==> src/rtl/bless_ni_pkg.sv <==
// rtl/bless_ni_pkg.sv - shared control-word fields, widths and FIFO entry types for bless_ni
package bless_ni_pkg;

    localparam int addr_w    = 4;
    localparam int age_w     = 4;
    localparam int data_w    = 16;
    localparam int control_w = 16;

    // Control word layout: {unused[15:13], age[12:9], src[8:5], dest[4:1], valid[0]}
    localparam int valid_f = 0;
    localparam int dest_f  = 1;
    localparam int src_f   = dest_f + addr_w;
    localparam int age_f   = src_f + addr_w;

    typedef struct packed {
        logic [addr_w-1:0] dest;
        logic [data_w-1:0] data;
    } tx_entry_t;

    typedef struct packed {
        logic [addr_w-1:0] src;
        logic [age_w-1:0]  age;
        logic [data_w-1:0] data;
    } rx_entry_t;

    function automatic logic [control_w-1:0] make_ctrl(
        input logic              valid,
        input logic [addr_w-1:0] dest,
        input logic [addr_w-1:0] src
    );
        logic [control_w-1:0] c;
        c                   = '0;
        c[valid_f]          = valid;
        c[dest_f +: addr_w] = dest;
        c[src_f +: addr_w]  = src;
        return c;
    endfunction

endpackage

==> src/rtl/ni_fifo.sv <==
// rtl/ni_fifo.sv - synchronous FIFO with full/empty flags; a same-edge pop frees a slot for a push
module ni_fifo #(
    parameter int W     = 8,
    parameter int DEPTH = 4
) (
    input  logic         clk,
    input  logic         rst,
    input  logic         push,
    input  logic [W-1:0] push_data,
    input  logic         pop,
    output logic [W-1:0] head,
    output logic         full,
    output logic         empty
);

    localparam int AW = $clog2(DEPTH);

    logic [AW:0]  wp;
    logic [AW:0]  rp;
    logic [W-1:0] mem [DEPTH];
    logic         do_pop;
    logic         do_push;

    assign empty   = (wp == rp);
    assign full    = (wp[AW] != rp[AW]) && (wp[AW-1:0] == rp[AW-1:0]);
    assign do_pop  = pop && !empty;
    assign do_push = push && (!full || do_pop);
    assign head    = mem[rp[AW-1:0]];

    always_ff @(posedge clk or negedge rst) begin
        if (!rst) begin
            wp <= '0;
            rp <= '0;
        end else begin
            if (do_push) wp <= wp + 1'b1;
            if (do_pop)  rp <= rp + 1'b1;
        end
    end

    always_ff @(posedge clk) begin
        if (do_push) mem[wp[AW-1:0]] <= push_data;
    end

endmodule

==> src/rtl/bless_ni.sv <==
// rtl/bless_ni.sv - node interface for the bufferless deflection router local port; optional stats via BLESS_NI_STATS_EN
module bless_ni
    import bless_ni_pkg::*;
#(
    parameter logic [addr_w-1:0] addr     = 4'b0101,
    parameter int                TX_DEPTH = 4,
    parameter int                RX_DEPTH = 4
) (
    input  logic                 clk,
    input  logic                 rst,
    input  logic                 tx_valid,
    output logic                 tx_ready,
    input  logic [addr_w-1:0]    tx_dest,
    input  logic [data_w-1:0]    tx_data,
    input  logic                 port4_ready,
    output logic [control_w-1:0] port4_ci,
    output logic [data_w-1:0]    port4_di,
    input  logic [control_w-1:0] port4_co,
    input  logic [data_w-1:0]    port4_do,
    output logic                 rx_valid,
    input  logic                 rx_ready,
    output logic [addr_w-1:0]    rx_src,
    output logic [age_w-1:0]     rx_age,
    output logic [data_w-1:0]    rx_data,
    output logic [7:0]           drop_cnt,
    output logic                 misroute,
    output logic [15:0]          inj_cnt,
    output logic [15:0]          ej_cnt,
    output logic [15:0]          stall_cnt
);

    tx_entry_t         tx_in;
    tx_entry_t         tx_head;
    logic              tx_full;
    logic              tx_empty;
    logic              ready_q;
    logic              inject;

    rx_entry_t         rx_in;
    rx_entry_t         rx_head;
    logic              rx_full;
    logic              rx_empty;
    logic              rx_pop;
    logic              rx_drop;

    logic              ej;
    logic              al_valid;
    logic [addr_w-1:0] al_src;
    logic [age_w-1:0]  al_age;
    logic              unused_ctrl;

    // ready_q keeps tx_ready low throughout reset and for the edge it is released on
    assign tx_ready = ready_q && !tx_full;
    assign tx_in    = '{dest: tx_dest, data: tx_data};
    assign inject   = !tx_empty && port4_ready;
    assign port4_ci = tx_empty ? '0 : make_ctrl(inject, tx_head.dest, addr);
    assign port4_di = tx_empty ? '0 : tx_head.data;

    ni_fifo #(.W($bits(tx_entry_t)), .DEPTH(TX_DEPTH)) u_tx_fifo (
        .clk       (clk),
        .rst       (rst),
        .push      (tx_valid && tx_ready),
        .push_data (tx_in),
        .pop       (inject),
        .head      (tx_head),
        .full      (tx_full),
        .empty     (tx_empty)
    );

    assign ej          = port4_co[valid_f];
    assign unused_ctrl = ^port4_co[control_w-1:age_f+age_w];

    // Control arrives one cycle ahead of its data; hold src/age until the data shows up
    always_ff @(posedge clk or negedge rst) begin
        if (!rst) begin
            ready_q  <= 1'b0;
            al_valid <= 1'b0;
            al_src   <= '0;
            al_age   <= '0;
            misroute <= 1'b0;
            drop_cnt <= '0;
        end else begin
            ready_q  <= 1'b1;
            al_valid <= ej;
            if (ej) begin
                al_src <= port4_co[src_f +: addr_w];
                al_age <= port4_co[age_f +: age_w];
            end
            if (ej && (port4_co[dest_f +: addr_w] != addr)) misroute <= 1'b1;
            if (rx_drop && (drop_cnt != 8'hFF))             drop_cnt <= drop_cnt + 8'd1;
        end
    end

    assign rx_in    = '{src: al_src, age: al_age, data: port4_do};
    assign rx_pop   = !rx_empty && rx_ready;
    assign rx_drop  = al_valid && rx_full && !rx_pop;
    assign rx_valid = !rx_empty;
    assign rx_src   = rx_head.src;
    assign rx_age   = rx_head.age;
    assign rx_data  = rx_head.data;

    ni_fifo #(.W($bits(rx_entry_t)), .DEPTH(RX_DEPTH)) u_rx_fifo (
        .clk       (clk),
        .rst       (rst),
        .push      (al_valid),
        .push_data (rx_in),
        .pop       (rx_pop),
        .head      (rx_head),
        .full      (rx_full),
        .empty     (rx_empty)
    );

`ifdef BLESS_NI_STATS_EN
    always_ff @(posedge clk or negedge rst) begin
        if (!rst) begin
            inj_cnt   <= '0;
            ej_cnt    <= '0;
            stall_cnt <= '0;
        end else begin
            if (inject && (inj_cnt != 16'hFFFF))                          inj_cnt   <= inj_cnt + 16'd1;
            if (ej && (ej_cnt != 16'hFFFF))                               ej_cnt    <= ej_cnt + 16'd1;
            if (!tx_empty && !port4_ready && (stall_cnt != 16'hFFFF))     stall_cnt <= stall_cnt + 16'd1;
        end
    end
`else
    assign inj_cnt   = '0;
    assign ej_cnt    = '0;
    assign stall_cnt = '0;
`endif

endmodule
==> config.mk <==
export PLATFORM = asap7
export DESIGN_NAME = bless_ni
export DESIGN_NICKNAME = d
export VERILOG_FILES = /design/src/rtl/bless_ni_pkg.sv /design/src/rtl/ni_fifo.sv /design/src/rtl/bless_ni.sv
export SDC_FILE = /design/constraint.sdc
export NUM_CORES = 1
export LEC_CHECK = 0
export ABC_AREA = 0
export BUFFER_PORTS_ARGS = -buffer_cell BUFx3_ASAP7_75t_R
export CELL_PAD_IN_SITES_DETAIL_PLACEMENT = 0
export CELL_PAD_IN_SITES_GLOBAL_PLACEMENT = 1
export CORE_MARGIN = 2
export CORE_UTILIZATION = 46
export CORNER = BC
export DETAILED_ROUTE_END_ITERATION = 10
export GPL_ROUTABILITY_DRIVEN = 0
export PLACE_DENSITY_LB_ADDON = 0.2
export SYNTH_ARGS = -nofsm -noshare
export SYNTH_HDL_FRONTEND = slang
export SYNTH_SLANG_ARGS = --single-unit
==> constraint.sdc <==
# times in ps, capacitances in fF
create_clock -name clk -period 260 [get_ports clk]
set_clock_uncertainty 15 [all_clocks]
set_input_delay 52 -clock clk [delete_from_list [all_inputs] [get_ports clk]]
set_output_delay 52 -clock clk [all_outputs]
set_load 1 [all_outputs]
==> asap7_excerpts/config.mk <==
# Some lines of asap7/config.mk
# The design's config.mk overrides what is set with ?=.
export DONT_USE_CELLS          = *x1p*_ASAP7* *xp*_ASAP7*
export DONT_USE_CELLS          += SDF* ICG*
export MIN_ROUTING_LAYER       ?= M2
export MIN_CLK_ROUTING_LAYER   ?= M4
export MAX_ROUTING_LAYER       ?= M7
==> asap7_excerpts/tech.lef <==
# Some lines of asap7/lef/asap7_tech_1x_201209.lef
LAYER M1
  TYPE ROUTING ;
  DIRECTION VERTICAL ;
  PITCH 0.036 ;
  WIDTH 0.018 ;
END M1
LAYER M2
  TYPE ROUTING ;
  DIRECTION HORIZONTAL ;
  WIDTH 0.018 ;
  PITCH 0.045 0.036 ;
END M2
LAYER M3
  TYPE ROUTING ;
  DIRECTION VERTICAL ;
  PITCH 0.036 ;
  WIDTH 0.018 ;
END M3
LAYER M4
  TYPE ROUTING ;
  DIRECTION HORIZONTAL ;
  PITCH 0.048 ;
  WIDTH 0.024 ;
END M4
LAYER M5
  TYPE ROUTING ;
  DIRECTION VERTICAL ;
  PITCH 0.048 ;
  WIDTH 0.024 ;
END M5
LAYER M6
  TYPE ROUTING ;
  DIRECTION HORIZONTAL ;
  PITCH 0.064 ;
  WIDTH 0.032 ;
END M6
LAYER M7
  TYPE ROUTING ;
  DIRECTION VERTICAL ;
  PITCH 0.064 ;
  WIDTH 0.032 ;
  TYPE ROUTING ;
  DIRECTION VERTICAL ;
END M7
# Some lines of asap7/lef/asap7sc7p5t_28_R_1x_220121a.lef
SITE asap7sc7p5t
  CLASS CORE ;
  SIZE 0.054 BY 0.270 ;
END asap7sc7p5t
==> asap7_excerpts/setRC.tcl <==
# Some lines of asap7/setRC.tcl
# Resistance in kohm and capacitance in fF, per um of wire. Final timing uses extracted values instead.
set_layer_rc -layer M2 -resistance 4.62311E-02 -capacitance 1.84542E-01
set_layer_rc -layer M3 -resistance 3.63251E-02 -capacitance 1.53955E-01
set_layer_rc -layer M4 -resistance 2.03083E-02 -capacitance 1.89434E-01
set_layer_rc -layer M5 -resistance 1.93005E-02 -capacitance 1.71593E-01
set_layer_rc -layer M6 -resistance 1.18619E-02 -capacitance 1.76146E-01
set_layer_rc -layer M7 -resistance 1.25311E-02 -capacitance 1.47030E-01
set_wire_rc -signal -resistance 3.23151E-02 -capacitance 1.73323E-01
set_wire_rc -clock -resistance 5.13971E-02 -capacitance 1.44549E-01
==> asap7_excerpts/cells.lib <==
/* An excerpt, not the whole library; the values are those that the flow read. Cells: for some kinds
   of gate, the type with the most total area after synthesis. It also covers part of the worst
   setup path after layout. Delay tables are given for some arcs of that path. Of an arc's
   conditions, only those that set its delay on the path are kept. All files have the units and
   conditions of the first. Everything else is left out. */
/* asap7/lib/NLDM/asap7sc7p5t_AO_RVT_FF_nldm_211120.lib.gz */
library (asap7sc7p5t_AO_RVT_FF_nldm_211120) {
  delay_model : table_lookup;
  capacitive_load_unit (1,ff);
  leakage_power_unit : "1pW";
  time_unit : "1ps";
  voltage_unit : "1V";
  input_threshold_pct_fall : 50;
  input_threshold_pct_rise : 50;
  nom_temperature : 0;
  nom_voltage : 0.77;
  output_threshold_pct_fall : 50;
  output_threshold_pct_rise : 50;
  slew_lower_threshold_pct_fall : 10;
  slew_lower_threshold_pct_rise : 10;
  slew_upper_threshold_pct_fall : 90;
  slew_upper_threshold_pct_rise : 90;
  operating_conditions (PVT_0P77V_0C) {
    process : 1;
    temperature : 0;
    voltage : 0.77;
  }
  cell (AO21x1_ASAP7_75t_R) {
    area : 0.08748;
    leakage_power () {
      value : 82.0151;
    }
    pin (Y) {
      direction : output;
      function : "(A1 * A2) + (B)";
    }
    pin (A1) {
      direction : input;
      capacitance : 0.620008;
    }
    pin (A2) {
      direction : input;
      capacitance : 0.634173;
    }
    pin (B) {
      direction : input;
      capacitance : 0.634463;
    }
  }
}
/* asap7/lib/NLDM/asap7sc7p5t_INVBUF_RVT_FF_nldm_220122.lib.gz */
library (asap7sc7p5t_INVBUF_RVT_FF_nldm_211120) {
  cell (BUFx2_ASAP7_75t_R) {
    area : 0.0729;
    leakage_power () {
      value : 86.9786;
    }
    pin (Y) {
      direction : output;
      function : "A";
    }
    pin (A) {
      direction : input;
      capacitance : 0.577042;
    }
  }
  cell (INVx1_ASAP7_75t_R) {
    area : 0.04374;
    leakage_power () {
      value : 32.6162;
    }
    pin (Y) {
      direction : output;
      function : "!A";
    }
    pin (A) {
      direction : input;
      capacitance : 0.683716;
    }
  }
}
/* asap7/lib/NLDM/asap7sc7p5t_OA_RVT_FF_nldm_211120.lib.gz */
library (asap7sc7p5t_OA_RVT_FF_nldm_211120) {
  lu_table_template (delay_template_7x7_x1) {
    variable_1 : input_net_transition;
    variable_2 : total_output_net_capacitance;
  }
  cell (OA211x2_ASAP7_75t_R) {
    area : 0.11664;
    leakage_power () {
      value : 109.87;
    }
    pin (Y) {
      direction : output;
      function : "(A1 * B * C) + (A2 * B * C)";
    }
    pin (A1) {
      direction : input;
      capacitance : 0.541166;
    }
    pin (A2) {
      direction : input;
      capacitance : 0.570419;
    }
    pin (B) {
      direction : input;
      capacitance : 0.437017;
    }
    pin (C) {
      direction : input;
      capacitance : 0.447261;
    }
  }
  cell (OA21x2_ASAP7_75t_R) {
    area : 0.10206;
    pin (Y) {
      direction : output;
      function : "(A1 * B) + (A2 * B)";
      timing () {
        related_pin : "B";
        timing_sense : positive_unate;
        timing_type : combinational;
        when : "(A1 * A2)";
        cell_fall (delay_template_7x7_x1) {
          index_1 ("5, 10, 20, 40, 80, 160, 320");
          index_2 ("1.44, 2.88, 5.76, 11.52, 23.04, 46.08, 92.16");
          values ( \
            "12.4677, 14.5516, 18.2006, 25.0519, 38.4863, 65.2578, 118.72", \
            "14.1352, 16.1933, 19.8461, 26.6951, 40.1495, 66.942, 120.383", \
            "17.1927, 19.2881, 22.9558, 29.818, 43.2566, 70.0209, 123.483", \
            "21.7549, 23.9414, 27.7033, 34.6294, 48.0322, 74.7743, 128.237", \
            "28.1035, 30.4625, 34.3515, 41.3422, 54.7656, 81.5446, 135.04", \
            "36.816, 39.4501, 43.5654, 50.6303, 64.0401, 90.7739, 144.264", \
            "49.3379, 52.345, 56.8778, 64.3144, 77.808, 104.664, 157.966" \
          );
        }
      }
    }
    pin (A1) {
      direction : input;
      capacitance : 0.618357;
    }
    pin (A2) {
      direction : input;
      capacitance : 0.64849;
    }
    pin (B) {
      direction : input;
      capacitance : 0.636321;
    }
  }
}
/* asap7/lib/NLDM/asap7sc7p5t_SIMPLE_RVT_FF_nldm_211120.lib.gz */
library (asap7sc7p5t_SIMPLE_RVT_FF_nldm_250407) {
  lu_table_template (delay_template_7x7) {
    variable_1 : input_net_transition;
    variable_2 : total_output_net_capacitance;
  }
  cell (XOR2x2_ASAP7_75t_R) {
    area : 0.16038;
    pin (Y) {
      direction : output;
      function : "(A * !B) + (!A * B)";
      timing () {
        related_pin : "B";
        timing_sense : positive_unate;
        timing_type : combinational;
        when : "!A";
        cell_fall (delay_template_7x7) {
          index_1 ("5, 10, 20, 40, 80, 160, 320");
          index_2 ("1.44, 2.88, 5.76, 11.52, 23.04, 46.08, 92.16");
          values ( \
            "18.7684, 21.3454, 25.5791, 32.9361, 46.6419, 73.5055, 127.005", \
            "19.9638, 22.5394, 26.7768, 34.1398, 47.8468, 74.709, 128.215", \
            "22.293, 24.8665, 29.104, 36.4621, 50.1821, 77.0281, 130.538", \
            "26.215, 28.8467, 33.1533, 40.5727, 54.3173, 81.2004, 134.706", \
            "32.0822, 34.8474, 39.2838, 46.8419, 60.6801, 87.5854, 141.105", \
            "40.8643, 43.8479, 48.5042, 56.2633, 70.2208, 97.1453, 150.751", \
            "54.2014, 57.4921, 62.5937, 70.7328, 84.9856, 111.965, 165.488" \
          );
        }
      }
    }
    pin (A) {
      direction : input;
      capacitance : 0.995826;
    }
    pin (B) {
      direction : input;
      capacitance : 1.08174;
    }
  }
}
/* asap7/lib/NLDM/asap7sc7p5t_SEQ_RVT_FF_nldm_220123.lib */
library (asap7sc7p5t_SEQ_RVT_FF_nldm_220123) {
  cell (DFFHQNx1_ASAP7_75t_R) {
    area : 0.2916;
    leakage_power () {
      value : 150.698;
    }
    pin (QN) {
      direction : output;
      function : "IQN";
    }
    pin (CLK) {
      direction : input;
      capacitance : 0.52201;
    }
    pin (D) {
      direction : input;
      capacitance : 0.62135;
    }
    ff (IQN,IQNN) {
      clocked_on : "CLK";
      next_state : "!D";
    }
  }
}
After elaboration in Yosys (flattened, before gate mapping). Memories as Yosys holds them, arrays and structs flattened. Index checks and enable logic that the tools add are counted.

Register bits after elaboration: 31. Memory bits (writable): 176. Word-level logic and storage cells: 52. Memories: 2.

Add/subtract/negate cells: 5. Equality and inequality tests: 8. Mux-type cells: 6. Reduce and logical (&&, ||, !) cells: 21.

Memory list: u_rx_fifo.mem (words 4, bits a word 24, rd ports 1, clocked after Yosys merged registers in 0, wr ports 1, RTL line ni_fifo.sv:20) `logic [W-1:0] mem [DEPTH];`; u_tx_fifo.mem (words 4, bits a word 20, rd ports 1, clocked after Yosys merged registers in 0, wr ports 1, RTL line ni_fifo.sv:20).

Operators by type and width (number): $mux 16 (1); $logic_and 1x1->1 (14); $add 3x1->3 const B (4); $add 8x1->8 const B (1); $mux 8 (1); $ne 8x8->1 const B (1); $eq 3x3->1 (2); $logic_not 1->1 (5); $eq 2x2->1 (2); $mux 1 (4); $ne 4x3->1 const B (1); $logic_or 1x1->1 (2); $ne 1x1->1 (2).

Depth between registers and ports, before layout.
Word-level depth: 8. Depth in mapped cells: 7. Mapped depth without buffers: 4.

Modules after synthesis. Synthesis repeated with hierarchy kept, for this count alone.

Cell total of the unflattened synthesis: 1275. Area total of the unflattened synthesis: 153.207 µm².

By module, submodules not included: ni_fifo (u_rx_fifo) (times used 1, cells each 591, area an instance 70.917 µm², sequential area each 30.268 µm²); ni_fifo (u_tx_fifo) (times used 1, cells each 503, area an instance 62.257 µm², sequential area each 25.602 µm²); bless_ni (times used 1, cells each 181, area an instance 20.033 µm², sequential area each 7.203 µm²).

Worst setup path after synthesis. No wires, ideal clock.

Kind: reg-to-output. Start point: reg u_tx_fifo.wp[0]. End point: out tx_ready. Arrival time: 162.4 ps. Setup slack: 30.6 ps. Cell stages (with the launch flop): 6. Buffers on the path: 2. Cells stage by stage: DFFASRHQNx1 > XOR2x2 > OR3x1 > BUFx2 > BUFx2 > AND2x2.

Longest elaborated chain between the ends: 4.

RTL lines: start, declared (RTL line ni_fifo.sv:18) `logic [AW:0] wp;`; start signal, assigned (RTL line ni_fifo.sv:35) `if (do_push) wp <= wp + 1'b1;`; $eq 2x2->1 (RTL line ni_fifo.sv:25) `assign full = (wp[AW] != rp[AW]) && (wp[AW-1:0] == rp[AW-1:0]);`; $logic_and 1x1->1 (RTL line ni_fifo.sv:25); $logic_not 1->1 (RTL line bless_ni.sv:53) `assign tx_ready = ready_q && !tx_full;`; $logic_and 1x1->1 (RTL line bless_ni.sv:53); end, declared (RTL line bless_ni.sv:12) `output logic tx_ready,`.

Every way passes these cells.

Final worst setup path.
Start point: reg u_tx_fifo.rp[1]. End point: out port4_ci[2].

Longest elaborated chain between the ends: 2. Elaborated cells between the ends (all ways): 3. Classes of those cells: eq/ne: 1; mux: 1; memory: 1.

RTL lines: start, declared (RTL line ni_fifo.sv:19) `logic [AW:0] rp;`; start signal, assigned (RTL line ni_fifo.sv:36) `if (do_pop) rp <= rp + 1'b1;`; $mem_v2 4x20 or $eq 3x3->1 (tied branches); $mux 8 (*) (RTL line bless_ni.sv:56) `assign port4_ci = tx_empty ? '0 : make_ctrl(inject, tx_head.dest, addr);`; end, declared (RTL line bless_ni.sv:16) `output logic [control_w-1:0] port4_ci,`.

Every way passes the cells marked *; elsewhere a longest branch is shown, timed or not.

Use of the excerpt's cells after synthesis.
Cells by type: DFFHQNx1 (number 176, area 51.322 µm²); AO21x1 (number 162, area 14.172 µm²); BUFx2 (number 124, area 9.040 µm²); OA211x2 (number 64, area 7.465 µm²); OA21x2 (number 68, area 6.940 µm²); INVx1 (number 133, area 5.817 µm²); XOR2x2 (number 6, area 0.962 µm²); types not in the excerpt (23) (number 425, area 52.124 µm²); all cells (number 1158, area 147.841 µm²).

Cell delays on the worst setup path of the routed design. With extracted wires. A load is pins plus wire; the timer also models wire resistance, so a delay can differ from the table's value at that load.

Kind: reg-to-output. Launch clock arrival: 72.6 ps.

Arc by arc: DFFASRHQNx1 (arc CLK->QN, transitions rise->fall, wire delay to the input 0.0 ps, input transition 12.6 ps, fanout 2, output load 3.49 fF, cell delay 50.9 ps); BUFx3 (arc A->Y, transitions fall->fall, wire delay to the input 0.2 ps, input transition 30.6 ps, fanout 2, output load 2.02 fF, cell delay 19.9 ps); XOR2x2 (arc B->Y, transitions fall->fall, wire delay to the input 0.1 ps, input transition 7.7 ps, fanout 2, output load 1.34 fF, cell delay 19.2 ps); OR3x2 (arc A->Y, transitions fall->fall, wire delay to the input 0.0 ps, input transition 8.4 ps, fanout 4, output load 6.27 fF, cell delay 31.5 ps); BUFx6f (arc A->Y, transitions fall->fall, wire delay to the input 0.9 ps, input transition 23.4 ps, fanout 9, output load 8.97 fF, cell delay 19.8 ps); OA21x2 (arc B->Y, transitions fall->fall, wire delay to the input 1.1 ps, input transition 12.8 ps, fanout 1, output load 1.18 fF, cell delay 14.6 ps); BUFx3 (arc A->Y, transitions fall->fall, wire delay to the input 0.1 ps, input transition 7.4 ps, fanout 1, output load 1.47 fF, cell delay 12.9 ps).

Arrival time: 244.2 ps. Required time: 193.0 ps. Setup slack: -51.2 ps.

==> results.yml <==
placed_design:
  portBuffers: 111
  pre_cts_slack_ps: 19.82
  hpwlAfterDp_um: 2157
  placed_area_um2: 157.9
  dp.cells: 1378
sta:
  rsz0062_at_grt: "true"
  maxSlewViolCount: 0
  finalSetupViolCount: 52
  worst_pin_slew_ps: 106.7
  layout_setup_ws_ps: -51.20
  period_share_pct: 119.7
  hold_viol: 0
  fmax_ghz: 3.213
  fin_crit_ps: 311.2
  slew_headroom_pct: 66.66
worst_setup_path:
  slowest_stage: "DFFASRHQNx1"
  crit_arrival_ps: 244
  cp_cell_sequence: "BUFx3, XOR2x2, OR3x2, BUFx6f, OA21x2, BUFx3"
  worstPathRequired_ps: 193
  end_kind: "primary output"
  path_max_fanout: 9
  path_delay_family: "buffers and inverters"
  crit_path_start_kind: "register"
  crit_type: "reg2out"
  timing.critical_path.slowest_cell_delay_ps: 51
  path_buf_inv: 3
  crit_top_cell: "BUFx3"
clock_tree:
  cts_tree: "done"
  cts_root_buf: "BUFx4"
  numCtsBuffers: 25
  clock_path_buffers: 3
  cts_sinks: 207
  h-tree-depth: 1
  clock_latency_ps: 73
  clk_pin_slew_worst_paths_ps: 13
synthesis:
  synth_ff_type: "DFFHQNx1"
  ys_warn_count: 1
  synth.avg_cell_area_um2: 0.1277
  synth.area.top_cells: "DFFHQNx1 35%, AO21x1 9.6%, AOI21x1 9.1%"
  ys_seq_area_share_pct: 42.66
  synthDistinctLibCells: 30
  synth.top_cell.area_share_pct: 34.71
  yosysMostFrequentCell: "DFFHQNx1"
  synth_area_um2: 147.8
  syn_inst: 1158
  synth_common_cells: "176 x DFFHQNx1, 162 x AO21x1, 133 x INVx1"
  yosys.area.top_type: "DFFHQNx1"
  async_flop_share_pct: 14.98
  synth-seq-cells: 207
route:
  wl_m4_um: 318
  drt-pass1-iter-count: 3
  drt_iter0_markers: 146
  drc: 0
  drt-m2-wl_um: 1306
  vias: 10830
  ant_nets: 0
  drt-total-wl_um: 3530
  m3_length_um: 1763
  wl_per_cell_um: 2.270
  viasPerCell: 6.964
die:
  die_h_um: 21.93
  placementRows: 65
  dieArea_um2: 480.8
  die_w_um: 21.93
  ios: 172
  core_area_um2: 313.7
  initial_core_util_pct: 47.13
power_and_ir_drop:
  p_sw_mw: 2.752
  seqPwrFrac_pct: 34.2
  intPower_mw: 5.138
  clkPwrFrac_pct: 12.6
  power_density_nw_per_um2: 44830
  combPwrFrac_pct: 53.2
  p_sw_share_pct: 34.88
  power_leakage_nw: 101.6
  totalPowerFinal_mw: 7.890
  vdd_drop_max_mv: 10.04
run_status:
  status: "complete, but fails checks"
  violations: "negative setup slack"
job:
  drv_cap: 0
global_routing:
  grt_usage_pct: 8.527
  grt_pass1_vias: 9887
  grt_max_degree: 55
  grt_pass1_wl_um: 5342
  gr-total-overflow: 0
final_layout:
  final_cell_count_no_fill: 1555
  fin_area_um2: 176.0
  seq_area_um2: 63.07
  nNetsFinal: 1464
  fin_util_pct: 56.11
  synthToLayoutAreaGrowth_pct: 19.05
  drive_gt1_share_pct: 35.86
  multiInputGateArea_um2: 67.56
  antenna_cells: 0
  fillCellCount: 1724
min_path:
  hp-class: "in2reg"
power groups by stage:
stage	clock network (mW)	registers, mW	logic [mW]
6_report	0.995	2.69	4.20
4_1_cts	1.01	2.69	4.20
2_1_floorplan	0	2.70	3.14
3_3_place_gp	0	2.74	3.88
5_1_grt	1.04	2.73	4.41
3_5_place_dp	0	2.74	3.90
placed cells by master, fill, tap and decap left out, types with 2 or more instances in the layout:
cell / n
BUFx3: 146
AND3x1: 57
OR3x2: 2
NAND2x1: 62
XNOR2x2: 17
BUFx2: 122
OR2x2: 9
BUFx8: 23
DFFHQNx1: 176
AOI21x1: 115
OR3x1: 38
BUFx4: 3
AND2x2: 5
BUFx12: 2
NOR2x1: 28
TIELOx1: 57
BUFx4f: 10
TIEHIx1: 32
OA21x2: 68
NOR2x2: 2
BUFx16f: 2
OR4x1: 5
OR5x1: 2
XOR2x2: 6
DFFASRHQNx1: 31
OA211x2: 64
BUFx12f: 4
AND2x4: 2
AO21x1: 162
OAI21x1: 9
AND4x1: 5
NAND2x2: 4
INVx1: 133
BUFx6f: 14
kinds of logic after synthesis:
group                  count (synthesis)  synth area share, %
AO/OA/AOI/OAI                        419                29.21
XOR/XNOR                              24                2.613
flip-flops                           207                42.66
buffers and inverters                281                11.84
other                                  2              0.05917
AND/OR/NAND/NOR                      225                13.61
final cells by class:
cell class | instances | share of cell area [%]
multi-input combinational | 668 | 38.39
sequential | 207 | 35.83
timing repair buffer | 283 | 14.66
clock buffer | 44 | 3.405
inverter | 133 | 3.305
tie | 89 | 2.212
tap | 130 | 2.154
clock inverter | 1 | 0.04142
per-stage QoR:
stage                     setup TNS, ps  hold slack [ps]
after global routing              -2358           0.2201
after CTS                         -1830            1.189
after detailed placement              0            20.19
after floorplan                       0            19.03
after global placement                0            19.82
final                             -1917            3.503
worst reg2reg max path: stages, from the launching register on:
cell	delay (ps)
DFFASRHQNx1	49
BUFx3	21
BUFx6f	14
XOR2x2	19
OR4x2	42
BUFx16f	23
OR4x1	44
XNOR2x2	22
per-layer routing:
metal	share of wire, %	track usage [%]
M3	50	18.25
M4	9.0	2.379
M5	4.0	2.017
M7	0	0
M2	37	18.50
M6	0	0
repair_timing:
action                                  4_1_cts  5_1_grt
endpoints found under the hold margin       192        0
setup buffers                                12        2
hold buffers                                107        0
pin swaps                                     6        4
gates cloned                                 10        1
endpoints found under the setup margin       49       57
gates resized for setup                      38        9
flip-flops by register name, indices dropped and copies added, names as in the netlist:
signal,cells
ready_q,1
u_rx_fifo.mem,96
al_src,4
misroute,1
u_tx_fifo.mem,80
u_rx_fifo.wp,3
al_valid,1
u_tx_fifo.rp,3
al_age,4
u_tx_fifo.wp,3
u_rx_fifo.rp,3
drop_cnt,8
worst paths after layout:
check / startpoint / slack [ps] / depth (start not counted) / end
min: tx_data[3] / 4 / 4 / u_tx_fifo.mem[0][3]
max: u_tx_fifo.rp[1] / -51 / 6 / port4_ci[2]
max reg2reg: u_rx_fifo.rp[1] / -3 / 7 / drop_cnt[1]
max in group asynchronous: rst / 201 / 3 / u_rx_fifo.wp[2]
min reg2reg: u_rx_fifo.mem[2][17] / 20 / 1 / u_rx_fifo.mem[2][17]
min in group asynchronous: rst / 5 / 3 / drop_cnt[0]
(Power assumes the default switching activity.)
